[config.mk]
export PLATFORM = ihp-sg13g2
export DESIGN_NAME = mc_stream_arbiter
export DESIGN_NICKNAME = d
export VERILOG_FILES = /design/src/rtl/mc_stream_pkg.sv /design/src/rtl/sync_fifo.sv /design/src/rtl/mc_stream_arbiter.sv
export SDC_FILE = /design/constraint.sdc
export NUM_CORES = 1
export LEC_CHECK = 0
export BUFFER_PORTS_ARGS = -buffer_cell sg13g2_buf_2
export CORE_ASPECT_RATIO = 1.25
export CORE_UTILIZATION = 35
export CTS_CLUSTER_SIZE = 6
export DETAILED_ROUTE_END_ITERATION = 10
export PLACE_DENSITY = 0.52
export SETUP_SLACK_MARGIN = 0.5
export SLEW_MARGIN = 20
export SYNTH_ARGS = -nofsm -noshare
export SYNTH_HDL_FRONTEND = slang
export SYNTH_SLANG_ARGS = --single-unit
[constraint.sdc]
create_clock -name clk -period 1.7 [get_ports clk]
set_clock_uncertainty 0.15 [all_clocks]
set_input_delay 0.085 -clock clk [delete_from_list [all_inputs] [get_ports clk]]
set_output_delay 0.085 -clock clk [all_outputs]
set_load 0.03 [all_outputs]
[src/rtl/mc_stream_pkg.sv]
// Shared constants, arbitration mode type and the round-robin pick helper
// for the multi-channel stream arbiter.
package mc_stream_pkg;

    localparam int unsigned NUM_CH     = 4;
    localparam int unsigned FIFO_DEPTH = 4;
    localparam int unsigned CHW        = $clog2(NUM_CH);
    localparam int unsigned LW         = $clog2(FIFO_DEPTH + 1);
    localparam int unsigned MAX_CH     = 32;

    typedef enum logic {
        ARB_RR    = 1'b0,
        ARB_FIXED = 1'b1
    } arb_mode_e;

    // First requester found scanning upward from ptr, wrapping modulo n.
    // Returns ptr when nothing requests; callers mask that case.
    function automatic int unsigned rr_pick(input logic [MAX_CH-1:0] req,
                                            input int unsigned ptr,
                                            input int unsigned n);
        int unsigned idx;
        int unsigned off;
        rr_pick = ptr;
        for (int unsigned k = 0; k < MAX_CH; k++) begin
            off = MAX_CH - 1 - k;
            if (off < n) begin
                idx = (ptr + off) % n;
                if (req[idx[4:0]]) begin
                    rr_pick = idx;
                end
            end
        end
    endfunction

endpackage

[src/rtl/sync_fifo.sv]
// Single-clock FIFO with wrap-bit pointers, occupancy level and synchronous flush.
module sync_fifo #(
    parameter int unsigned DW    = 8,
    parameter int unsigned DEPTH = 4
) (
    input  logic                           clk,
    input  logic                           rst_n,
    input  logic                           flush,
    input  logic                           push,
    input  logic [DW-1:0]                  wdata,
    input  logic                           pop,
    output logic [DW-1:0]                  rdata,
    output logic                           full,
    output logic                           empty,
    output logic [$clog2(DEPTH+1)-1:0]     level
);

    localparam int unsigned AW    = $clog2(DEPTH);
    localparam int unsigned LVL_W = $clog2(DEPTH + 1);

    logic [DW-1:0] mem_q [DEPTH];
    logic [AW:0]   wr_ptr_q, wr_ptr_d;
    logic [AW:0]   rd_ptr_q, rd_ptr_d;
    logic          do_push, do_pop;

    assign empty   = (wr_ptr_q == rd_ptr_q);
    assign full    = (wr_ptr_q[AW] != rd_ptr_q[AW]) && (wr_ptr_q[AW-1:0] == rd_ptr_q[AW-1:0]);
    // Power-of-two depth makes the pointer difference exactly LVL_W bits wide.
    assign level   = LVL_W'(wr_ptr_q - rd_ptr_q);
    assign rdata   = mem_q[rd_ptr_q[AW-1:0]];
    assign do_push = push && !full && !flush;
    assign do_pop  = pop && !empty && !flush;

    always_comb begin
        wr_ptr_d = wr_ptr_q;
        rd_ptr_d = rd_ptr_q;
        if (flush) begin
            wr_ptr_d = '0;
            rd_ptr_d = '0;
        end else begin
            if (do_push) wr_ptr_d = wr_ptr_q + 1'b1;
            if (do_pop)  rd_ptr_d = rd_ptr_q + 1'b1;
        end
    end

    always_ff @(posedge clk or negedge rst_n) begin
        if (!rst_n) begin
            wr_ptr_q <= '0;
            rd_ptr_q <= '0;
        end else begin
            wr_ptr_q <= wr_ptr_d;
            rd_ptr_q <= rd_ptr_d;
        end
    end

    always_ff @(posedge clk) begin
        if (do_push) begin
            mem_q[wr_ptr_q[AW-1:0]] <= wdata;
        end
    end

endmodule

[src/rtl/mc_stream_arbiter.sv]
// N-channel stream merger: per-channel FIFOs arbitrated (round-robin or fixed
// priority) into one registered, channel-tagged valid/ready output.
module mc_stream_arbiter
    import mc_stream_pkg::*;
#(
    parameter int unsigned N_CH  = NUM_CH,
    parameter int unsigned DW    = 8,
    parameter int unsigned DEPTH = FIFO_DEPTH
) (
    input  logic                                clk,
    input  logic                                rst_n,
    input  logic                                mode_i,
    input  logic                                flush_i,
    input  logic [N_CH-1:0]                     in_valid_i,
    output logic [N_CH-1:0]                     in_ready_o,
    input  logic [N_CH*DW-1:0]                  in_data_i,
    output logic                                out_valid_o,
    input  logic                                out_ready_i,
    output logic [DW-1:0]                       out_data_o,
    output logic [$clog2(N_CH)-1:0]             out_ch_o,
    output logic [N_CH*$clog2(DEPTH+1)-1:0]     level_o
);

    localparam int unsigned CH_W  = $clog2(N_CH);
    localparam int unsigned LVL_W = $clog2(DEPTH + 1);

    logic [N_CH-1:0] push, pop, full, empty;
    logic [DW-1:0]   rdata [N_CH];

    logic [MAX_CH-1:0] req_ext;
    logic              load;
    arb_mode_e         mode;
    logic [CH_W-1:0]   grant;

    logic              out_valid_q, out_valid_d;
    logic [DW-1:0]     out_data_q, out_data_d;
    logic [CH_W-1:0]   out_ch_q, out_ch_d;
    logic [CH_W-1:0]   rr_ptr_q, rr_ptr_d;

    for (genvar c = 0; c < N_CH; c++) begin : g_ch
        // Ready is purely registered state plus flush, so downstream ready
        // never reaches the input handshake combinationally.
        assign in_ready_o[c] = !full[c] && !flush_i;
        assign push[c]       = in_valid_i[c] && in_ready_o[c];

        sync_fifo #(
            .DW    (DW),
            .DEPTH (DEPTH)
        ) u_fifo (
            .clk   (clk),
            .rst_n (rst_n),
            .flush (flush_i),
            .push  (push[c]),
            .wdata (in_data_i[c*DW +: DW]),
            .pop   (pop[c]),
            .rdata (rdata[c]),
            .full  (full[c]),
            .empty (empty[c]),
            .level (level_o[c*LVL_W +: LVL_W])
        );
    end

    always_comb begin
        req_ext           = '0;
        req_ext[N_CH-1:0] = ~empty;
        mode              = arb_mode_e'(mode_i);
        load              = (!out_valid_q || out_ready_i) && (|(~empty)) && !flush_i;

        if (mode == ARB_FIXED) begin
            grant = CH_W'(rr_pick(req_ext, 0, N_CH));
        end else begin
            grant = CH_W'(rr_pick(req_ext, 32'(rr_ptr_q), N_CH));
        end

        pop = '0;
        if (load) pop[grant] = 1'b1;

        out_valid_d = out_valid_q;
        out_data_d  = out_data_q;
        out_ch_d    = out_ch_q;
        rr_ptr_d    = rr_ptr_q;

        if (flush_i) begin
            out_valid_d = 1'b0;
            rr_ptr_d    = '0;
        end else if (load) begin
            out_valid_d = 1'b1;
            out_data_d  = rdata[grant];
            out_ch_d    = grant;
            if (mode == ARB_RR) begin
                rr_ptr_d = CH_W'((32'(grant) + 32'd1) % N_CH);
            end
        end else if (out_ready_i) begin
            out_valid_d = 1'b0;
        end
    end

    always_ff @(posedge clk or negedge rst_n) begin
        if (!rst_n) begin
            out_valid_q <= 1'b0;
            out_data_q  <= '0;
            out_ch_q    <= '0;
            rr_ptr_q    <= '0;
        end else begin
            out_valid_q <= out_valid_d;
            out_data_q  <= out_data_d;
            out_ch_q    <= out_ch_d;
            rr_ptr_q    <= rr_ptr_d;
        end
    end

    assign out_valid_o = out_valid_q;
    assign out_data_o  = out_data_q;
    assign out_ch_o    = out_ch_q;

endmodule

==> results of run 1 <==
==> state kept, by name, summed over array words and instances (netlist names) <==
| register | cells |
|---|---|
| g_ch.u_fifo.mem_q | 128 |
| g_ch.u_fifo.rd_ptr_q | 12 |
| g_ch.u_fifo.wr_ptr_q | 12 |
| out_data_o | 8 |
| out_ch_o | 2 |
| rr_ptr_q | 2 |
| out_valid_o | 1 |
==> through the flow <==
stage	hold WS [ns]	utilization, %	cell area, um^2
after floorplan	0.0320	-	16000
after global placement	0.150	39.7	16500
after detailed placement	0.153	39.7	16500
after CTS	-0.165	48.2	20000
after global routing	-0.151	49.5	20600
final	-0.150	49.5	20600
==> where the power goes <==
part           internal, W  switching, W
logic              0.00218       0.00165
clock network      0.00280       0.00127
registers          0.00647      0.000336
==> worst register-to-register path: cells and delay by family, from the launching register on <==
family	cells	stage delay, ns
simple gates	3	0.48
mux	2	0.34
compound gates	1	0.21
flops	1	0.19
xor+xnor	1	0.13
buf+inv	1	0.12
==> repair_timing <==
item / 4_1_cts / 5_1_grt
pin swaps: 47 / 60
endpoints found under the hold margin: 156 / 1
setup endpoints to repair: 177 / 181
gates resized for setup: 147 / 69
setup buffers: 70 / 32
==> placed cells by master, fill, tap and decap left out, types with 4 or more instances in the layout <==
master / synthesis / layout
nand3b_1: 5 / 5
o21ai_1: 19 / 19
buf_16: 2 / 19
inv_1: 12 / 13
nor2_1: 36 / 18
mux4_1: 40 / 40
nand3_1: 15 / 15
xnor2_1: 18 / 18
dfrbpq_2: 0 / 16
buf_4: 5 / 9
mux2_1: 138 / 138
buf_8: 9 / 75
nand2_1: 23 / 11
a21oi_2: 0 / 7
buf_1: 29 / 91
and3_2: 0 / 4
dlygate4sd3_1: 0 / 42
dfrbpq_1: 165 / 149
a21oi_1: 12 / 5
nor4_2: 0 / 5
nor2b_2: 0 / 4
nand2_2: 1 / 13
buf_2: 5 / 115
nor2_2: 2 / 20
or3_1: 5 / 5
tiehi: 1 / 128
nand4_1: 9 / 9
xor2_1: 19 / 19
==> layer usage <==
metal	GRT usage, %	vias to the layer above	part of all wire [%]
Metal1	-	3086	-
Metal2	18.6	2685	58
Metal3	10.3	112	40
Metal4	0.198	2	2.3
Metal5	0	-	0.013
==> final cells by class <==
class                           instances  area [um^2]  area share [%]
Multi-Input combinational cell        377         6290            30.5
Clock inverter                          5         27.2           0.132
Sequential cell                       165         8110            39.4
Tie cell                              128          929            4.51
Clock buffer                           50         1510            7.34
Timing Repair Buffer                  301         3640            17.7
Inverter                               12         90.7           0.440
==> worst min path at each step <==
stage                       start                         end  cells past startpoint
floorplan                   rst_n  g_ch[0].u_fifo.rd_ptr_q[0]                      0
global placement     in_data_i[9]  g_ch[1].u_fifo.mem_q[1][1]                      2
detailed placement  in_data_i[29]  g_ch[3].u_fifo.mem_q[2][5]                      2
CTS                   out_ready_i                 out_valid_o                      4
global route          out_ready_i                 out_valid_o                      4
finish                out_ready_i                 out_valid_o                      4
==> cell families after synthesis <==
family | after synthesis | synth area share, %
multiplexers | 178 | 27.2
flip-flops | 165 | 54.5
buffers and inverters | 62 | 4.70
XOR/XNOR | 37 | 3.62
AO/OA/AOI/OAI | 36 | 2.34
other | 1 | 0.0490
AND/OR/NAND/NOR | 126 | 7.58
==> metrics.md, run 1 <==
| Metric | Value |
|---|---|
| Reg2reg start | g_ch[2].u_fifo.rd_ptr_q[1] |
| Final WL | 30800 um |
| Crit-path cells | xnor2_1 -> and3_2 -> nand2_2 -> a221oi_1 -> or2_1 -> buf_8 -> mux4_1 -> mux2_1 |
| Die area | 0.0581 mm^2 |
| Vias in the first global route | 6311 |
| R2r worst-path depth | 8 |
| Min Tclk post-route | 1.75 ns |
| CTS tree | done |
| Worst R2R End | out_data_o[4] |
| CP max-delay cell | and3_2 |
| Place WS | -0.0638 ns |
| WL per Instance | 29.7 um |
| Clock buffer depth | 3 |
| Critical Path End | out_data_o[4] |
| Routed Antenna Nets | 0 |
| WS Path Type | reg2reg |
| Hpwl dp | 21900 um |
| Result of the run | finished with violations |
| Rel. slew slack | 86.7% |
| Worst-Skew Late Latency | 0.37 ns |
| Tot Pwr | 0.0147 W |
| Critical path origin | g_ch[2].u_fifo.rd_ptr_q[1] |
| Setup repair after global routing missed its margin | yes |
| Critical path endpoint category | flop |
| Critical path depth in cells | 8 |
| # DRC | 0 |
| Startpoint types | flop |
| Max-fanout violation count | 1 |
| Ratio of cells with drive above 1 in the final layout | 28.6% |
| Routed wl Metal3 | 12300 um |
| Setup ws final | -0.0503 ns |
| Reg2reg setup slack | -0.05 ns |
| # port buffers | 67 |
| Period Utilization, post-route | 103% |
| Required @ worst endpoint | 1.80 ns |
| # clock sinks | 165 |
| Arrival @ worst endpoint | 1.85 ns |
| YS warnings | 1 |
| Total GRT Usage | 7.05% |
| Synth Flop Type | dfrbpq_1 |
| Core Region | 0.0416 mm^2 |
| Largest area contributor in the netlist | dfrbpq_1 |
| Cell count after synthesis | 605 |
| Fin. max-slew vios | 0 |
| Top cells by count, synth | dfrbpq_1, mux2_1, mux4_1 |
| Initial antenna violation count | 0 |
| Routed vias/inst | 5.67 |
| Failing checks | hold timing, fanout limit, setup timing |
| DRT Pass-1 Iters | 4 |
| CTS H-tree lvls | 5 |
| Final Hold Viols | 1 |
| GRT overflow | 0 |
| Min-Delay Path Class | in2reg |
| CTS buffer count | 49 |
| FF+latch count, synth | 165 |
| Gpl congestion | 0.479 |
| Final setup viols | 19 |
| Netlist cell types | 33 |
| Metal2 WL | 17800 um |
| Fmax | 0.571 GHz |
| Reg clk slew, reported paths | 0.03 ns |
| Global-route wire length before repair | 45900 um |
| WHS | -0.150 ns |
| Area Overhead vs Synth | 39.0% |
| Cell chosen for the clock root | buf_8 |
| 1st-iter DRT viols | 232 |
| Fin cells | 1038 |
| Area contributors post-synth | dfrbpq_1, mux2_1, mux4_1 |
| Tap Cells | 0 |
| Syn avg cell area | 24.5 um^2 |
| Cell family with most CP delay | simple AND/OR/NAND/NOR gates |
| Largest net degree at the start of global routing | 17 |
| Slew of the pin with the lowest slew margin | 0.334 ns |
| Total of max-cap violations | 0 |
| Routed via count | 5885 |
| Die Y | 265 um |
| Worst Path Buf+Inv | 1 |
| Layout net count | 1075 |
| Critical Path Max Stage Delay | 0.23 ns |
| Total negative slack | -0.631 ns |
| # diodes | 0 |
| Placed insts | 839 |
| Cts hold-fix bufs | 42 |
| DR WL Metal4 | 699 um |
| Fillers | 2261 |
| Netlist area before placement | 0.0148 mm^2 |
| Sequential share of the synthesized area | 54.5% |
| Max IR drop VDD | 17.5 mV |
| P_leak | 1490 nW |
| Share of the synthesized area in the top cell type | 54.5% |
| Initial Utilization | 35.6% |
| Crit Path Max Fanout | 6 |
| Num ports | 68 |
| Die Width | 219 um |
| Most frequent cell after synthesis | dfrbpq_1 |
| FP Rows | 60 |
| Power per cell area | 714 mW/mm^2 |
Note: power is estimated with default switching activity, not from simulation.
==> run 2, diff against run 1 <==
Settings changed: CTS_BUF_LIST set to sg13g2_buf_2 sg13g2_buf_4 sg13g2_buf_8, TNS_END_PERCENT set to 100.
==> run 2 against run 1 <==
The flow still finishes with violations (hold timing, fanout limit, setup timing). Critical path depth increased by 3. Register-to-register slack got worse by 0.03 ns. Fmax decreased by 1.5%. Sequential share of layout area increased by 0.98 points. Via count decreased by 0.83%. Hold slack improved by 0.063 ns. Flip-flop and latch count unchanged. Sequential power about the same. Clock power decreased by 20%.
==> metrics.md, run 2 (synthesis results as in run 1) <==
| Metric | Value |
|---|---|
| Result of the run | finished with violations |
| Failing checks | hold timing, fanout limit, setup timing |
| CTS H-tree lvls | 5 |
| Reg2reg start | g_ch[2].u_fifo.rd_ptr_q[1] |
| Metal4 Resource Use GR | 0.0763% |
| Global-route wire length before repair | 45400 um |
| CTS buffer count | 49 |
| DRT Pass-1 Iters | 4 |
| Metal3 Use GR | 10.2% |
| Ratio of cells with drive above 1 in the final layout | 27.5% |
| Max-fanout violation count | 1 |
| Routed via count | 5836 |
| Startpoint types | flop |
| Cell chosen for the clock root | buf_8 |
| WL per Instance | 29.7 um |
| Worst-Skew Late Latency | 0.31 ns |
| Power per cell area | 691 mW/mm^2 |
| Initial Utilization | 35.6% |
| Num ports | 68 |
| 1st-iter DRT viols | 189 |
| P_leak | 1510 nW |
| Final setup viols | 17 |
| CP max-delay cell | and4_1 |
| Critical path endpoint category | flop |
| Min-Delay Path Class | in2reg |
| Min Tclk post-route | 1.78 ns |
| Tot Pwr | 0.0139 W |
| Largest net degree at the start of global routing | 17 |
| Total GRT Usage | 6.98% |
| Vias in the first global route | 6243 |
| Setup repair after global routing missed its margin | yes |
| Final Hold Viols | 1 |
| Max IR drop VDD | 17.9 mV |
| Tap Cells | 0 |
| Gpl congestion | 0.479 |
| WHS | -0.0875 ns |
| Total negative slack | -0.710 ns |
| Internal power | 0.0108 W |
| Clock buffer depth | 3 |
| Layout net count | 1065 |
| Setup ws final | -0.0772 ns |
| # clock sinks | 165 |
| Total of max-cap violations | 0 |
| CTS tree | done |
| Most common cell after layout, fill and taps aside | dfrbpq_1 |
| Crit Path Max Fanout | 6 |
| # port buffers | 67 |
| Hpwl dp | 21900 um |
| Routed Antenna Nets | 0 |
| Comb power frac | 27.4% |
| Rel. slew slack | 86.2% |
| Core Region | 0.0416 mm^2 |
| GRT overflow | 0 |
| Die Width | 219 um |
| Routed vias/inst | 5.68 |
| P_sw | 0.00312 W |
| Most frequent cells in the layout | dfrbpq_1, mux2_1, tiehi |
| Fin. max-slew vios | 0 |
| Critical Path Max Stage Delay | 0.22 ns |
| Metal2 Use GR | 18.6% |
| Period Utilization, post-route | 105% |
| Final WL | 30600 um |
| Fmax | 0.563 GHz |
| Cts hold-fix bufs | 38 |
| Max reg flops | 128 |
| Crit-path cells | xnor2_1 -> and3_2 -> buf_1 -> a21oi_1 -> o21ai_1 -> and4_1 -> nor2_2 -> buf_2 -> buf_8 -> mux4_1 -> mux2_1 |
| Critical path origin | g_ch[2].u_fifo.rd_ptr_q[1] |
| Origin of the worst min-delay path | out_ready_i |
| Area Overhead vs Synth | 35.5% |
| Required @ worst endpoint | 1.74 ns |
| Arrival @ worst endpoint | 1.81 ns |
| GR peak layer | Metal2 |
| Sequential power share | 49.0% |
| Sw frac | 22.5% |
| Reg clk slew, reported paths | 0.03 ns |
| # diodes | 0 |
| FP Rows | 60 |
| Initial antenna violation count | 0 |
| Die area | 0.0581 mm^2 |
| Die Y | 265 um |
| # DRC | 0 |
| WS Path Type | reg2reg |
| Clock share of power | 23.6% |
| Slew of the pin with the lowest slew margin | 0.345 ns |
-- run 2: power groups by stage --
| stage | Combinational, W | Clock, W | Sequential, W |
|---|---|---|---|
| after global routing | 0.00407 | 0.00350 | 0.00688 |
| after detailed placement | 0.00301 | 0 | 0.00685 |
| after floorplan | 0.00219 | 0 | 0.00680 |
| after global placement | 0.00296 | 0 | 0.00681 |
| final | 0.00380 | 0.00327 | 0.00680 |
| after CTS | 0.00359 | 0.00333 | 0.00681 |
-- run 2: worst paths after layout --
check	slack (ns)	endpoint	depth (start not counted)
worst max-delay path	-0.08	out_data_o[4]	11
worst max register to register	-0.08	out_data_o[4]	11
max in group asynchronous	0.63	g_ch[1].u_fifo.rd_ptr_q[2]	4
worst min register to register	0.15	out_ch_o[0]	2
min in group asynchronous	0.27	g_ch[3].u_fifo.wr_ptr_q[0]	2
worst min-delay path	-0.09	out_valid_o	4
-- run 2: layer usage --
metal   up-vias  wire, um
Metal5        -         0
Metal4        0       769
Metal3      110     12200
Metal2     2657     17600
Metal1     3069         -
-- run 2: area by class of cell --
class | count | area [um^2]
tie | 128 | 929
fill | 2275 | 21500
inverter | 12 | 79.8
sequential | 165 | 8110
multi-input combinational | 377 | 6270
timing repair buffer | 291 | 3500
clock buffer | 50 | 1160
clock inverter | 5 | 27.2
-- run 2: through the flow --
| stage | util, % | setup WS (ns) | cells | cell area, um^2 |
|---|---|---|---|---|
| 5_1_grt | 48.3 | -0.192 | 1028 | 20100 |
| 4_1_cts | 47.3 | -0.00336 | 1003 | 19700 |
| 3_3_place_gp | 39.7 | -0.0374 | 839 | 16500 |
| 3_5_place_dp | 39.7 | -0.0638 | 839 | 16500 |
| 6_report | 48.3 | -0.0772 | 1028 | 20100 |
| 2_1_floorplan | - | -0.198 | 732 | 16000 |
-- run 2: repair_timing --
action | CTS | global route
setup buffers | 71 | 25
setup endpoints to repair | 173 | 181
hold endpoints to repair | 141 | 1
pin swaps | 52 | 51
resized for setup | 156 | 44
-- run 2: critical path, delay by kind of cell, from the launching register on --
kind,cells,cell delay [ns]
XOR/XNOR,1,0.14
AO/OA/AOI/OAI,2,0.19
AND/OR/NAND/NOR,3,0.49
flip-flops,1,0.19
buffers and inverters,3,0.27
multiplexers,2,0.23
==> run 3, diff against run 2 <==
Settings changed: SETUP_SLACK_MARGIN 0.5 to not set.
==> run 3 against run 2 <==
Critical path type unchanged. Worst setup slack got worse by 0.066 ns. The run ends with fanout limit, setup timing unresolved. Via count is 5.3% lower. Combinational power fell by 14%.
==> metrics.md, run 3 (synthesis results as in run 1) <==
| Metric | Value |
|---|---|
| Routed vias/inst | 5.75 |
| Failing checks | fanout limit, setup timing |
| CTS tree | done |
| # DRC | 0 |
| WS Path Type | reg2reg |
| Min Tclk post-route | 1.84 ns |
| CP max-delay cell | a221oi_1 |
| Comb power frac | 24.5% |
| CTS H-tree lvls | 5 |
| Sequential power share | 50.8% |
| Clock share of power | 24.7% |
| Power per cell area | 715 mW/mm^2 |
| Required @ worst endpoint | 1.74 ns |
| DRT Pass-1 Iters | 4 |
| Final setup viols | 20 |
| Startpoint types | flop |
| P_sw | 0.00300 W |
| Area Overhead vs Synth | 26.3% |
| Period Utilization, post-route | 108% |
| Vias in the first global route | 6030 |
| Setup repair after global routing missed its margin | yes |
| Cell chosen for the clock root | buf_8 |
| Rel. slew slack | 85.8% |
| Total GRT Usage | 6.77% |
| Worst Hold Path Cells | 3 |
| Max-fanout violation count | 1 |
| Setup ws final | -0.144 ns |
| Most common cell after layout, fill and taps aside | dfrbpq_1 |
| Critical path endpoint category | flop |
| Die area | 0.0581 mm^2 |
| Layout net count | 999 |
| Core Region | 0.0416 mm^2 |
| Min-Delay Path Class | in2reg |
| Critical path depth in cells | 9 |
| P_leak | 1560 nW |
| Crit Path Max Fanout | 4 |
| Fmax | 0.542 GHz |
| Routed via count | 5524 |
| Global-route wire length before repair | 44000 um |
| R2r worst-path depth | 9 |
| Placed insts | 848 |
| Sw frac | 22.5% |
| Initial antenna violation count | 0 |
| Result of the run | finished with violations |
| Arrival @ worst endpoint | 1.88 ns |
| Worst Path Buf+Inv | 1 |
| FP Rows | 60 |
| Max IR drop VDD | 11.2 mV |
| Routed Antenna Nets | 0 |
| GRT overflow | 0 |
| Initial Utilization | 35.6% |
| Clock buffer depth | 3 |
| Die Width | 219 um |
| Critical Path Max Stage Delay | 0.23 ns |
| Reg clk slew, reported paths | 0.03 ns |
| Num ports | 68 |
| Slew of the pin with the lowest slew margin | 0.355 ns |
| WHS | 0.0189 ns |
| Die Y | 265 um |
| Fin. max-slew vios | 0 |
| CTS buffer count | 49 |
| Most frequent cells in the layout | dfrbpq_1, mux2_1, tiehi |
| Final WL | 29100 um |
| Hpwl dp | 22000 um |
| Max reg flops | 128 |
| Internal power | 0.0104 W |
| Total of max-cap violations | 0 |
| Cell family with most CP delay | simple AND/OR/NAND/NOR gates |
| # diodes | 0 |
| Gpl congestion | 0.467 |
| 1st-iter DRT viols | 183 |
| Crit-path cells | xor2_1 -> or3_1 -> o21ai_1 -> a221oi_1 -> buf_2 -> nor2_1 -> nor2_2 -> nand4_1 -> mux2_1 |
| Fin cells | 961 |
| # port buffers | 67 |
| Tap Cells | 0 |
| Largest net degree at the start of global routing | 17 |
| Ratio of cells with drive above 1 in the final layout | 19.5% |
| Final Hold Viols | 0 |
| WL per Instance | 30.3 um |
| # clock sinks | 165 |
| Worst-Skew Late Latency | 0.31 ns |
## run 3: cell count changes in the layout (fill, tap and decap cells not counted), moves of 4 or more
cell | before | now
buf_8 | 88 | 57
buf_1 | 93 | 77
nand2_1 | 12 | 20
nor2b_1 | 2 | 6
nand2_2 | 12 | 4
buf_2 | 110 | 94
inv_1 | 13 | 17
nor2_1 | 19 | 31
nor2b_2 | 4 | 0
dfrbpq_1 | 152 | 159
dfrbpq_2 | 13 | 6
buf_16 | 4 | 0
nor2_2 | 19 | 7
## run 3: repair_timing
item | 4_1_cts | 5_1_grt
setup endpoints to repair | 21 | 44
gates resized for setup | 21 | 29
hold buffers | 38 | 0
setup buffers | 14 | 8
pin swaps | 15 | 22
endpoints found under the hold margin | 140 | 0
## run 3: final cells by class
type / instances / area (um^2)
clock inverter: 5 / 27.2
multi-input combinational: 377 / 6120
tie: 128 / 929
inverter: 12 / 65.3
clock buffer: 49 / 1160
fill: 2403 / 22900
sequential: 165 / 8090
timing repair buffer: 225 / 2340
## run 3: per-stage QoR
stage	power, W	utilization [%]	cell area [um^2]	setup slack [ns]	TNS (ns)
floorplan	0.00896	-	15800	-0.198	-2.47
global placement	0.00975	39.7	16500	-0.0672	-0.382
detailed placement	0.00981	39.7	16500	-0.103	-0.598
CTS	0.0133	44.5	18500	-0.0237	-0.104
global route	0.0139	45.0	18700	-0.250	-3.42
finish	0.0134	45.0	18700	-0.144	-1.66
## run 3: path summary, 6_finish.rpt
check	from	end	slack (ns)
worst max-delay path	g_ch[1].u_fifo.rd_ptr_q[0]	g_ch[0].u_fifo.rd_ptr_q[2]	-0.14
worst min-delay path	flush_i	rr_ptr_q[0]	0.02
worst max register to register	g_ch[1].u_fifo.rd_ptr_q[0]	g_ch[0].u_fifo.rd_ptr_q[2]	-0.14
worst min register to register	g_ch[3].u_fifo.mem_q[3][3]	g_ch[3].u_fifo.mem_q[3][3]	0.17
max in group asynchronous	rst_n	g_ch[2].u_fifo.wr_ptr_q[1]	0.69
min in group asynchronous	rst_n	g_ch[1].u_fifo.wr_ptr_q[0]	0.26
## run 3: per-layer routing
layer,vias to the layer above,wire length (um),part of all wire (%),global-route usage [%]
Metal5,-,0,0,0
Metal4,0,499,1.7,0
Metal3,85,12600,43,10.8
Metal2,2506,16000,55,16.9
Metal1,2933,-,-,-
## run 3: power by group through the flow
stage	Clock (W)	Combinational, W	Sequential [W]
global route	0.00352	0.00352	0.00688
global placement	0	0.00293	0.00682
finish	0.00331	0.00328	0.00680
detailed placement	0	0.00295	0.00686
CTS	0.00335	0.00314	0.00682
floorplan	0	0.00216	0.00680
## run 3: tightest hold or removal path, cell delays in order
cell and delay [ns]:
buf_2 0.12, buf_2 0.17, a21oi_1 0.06
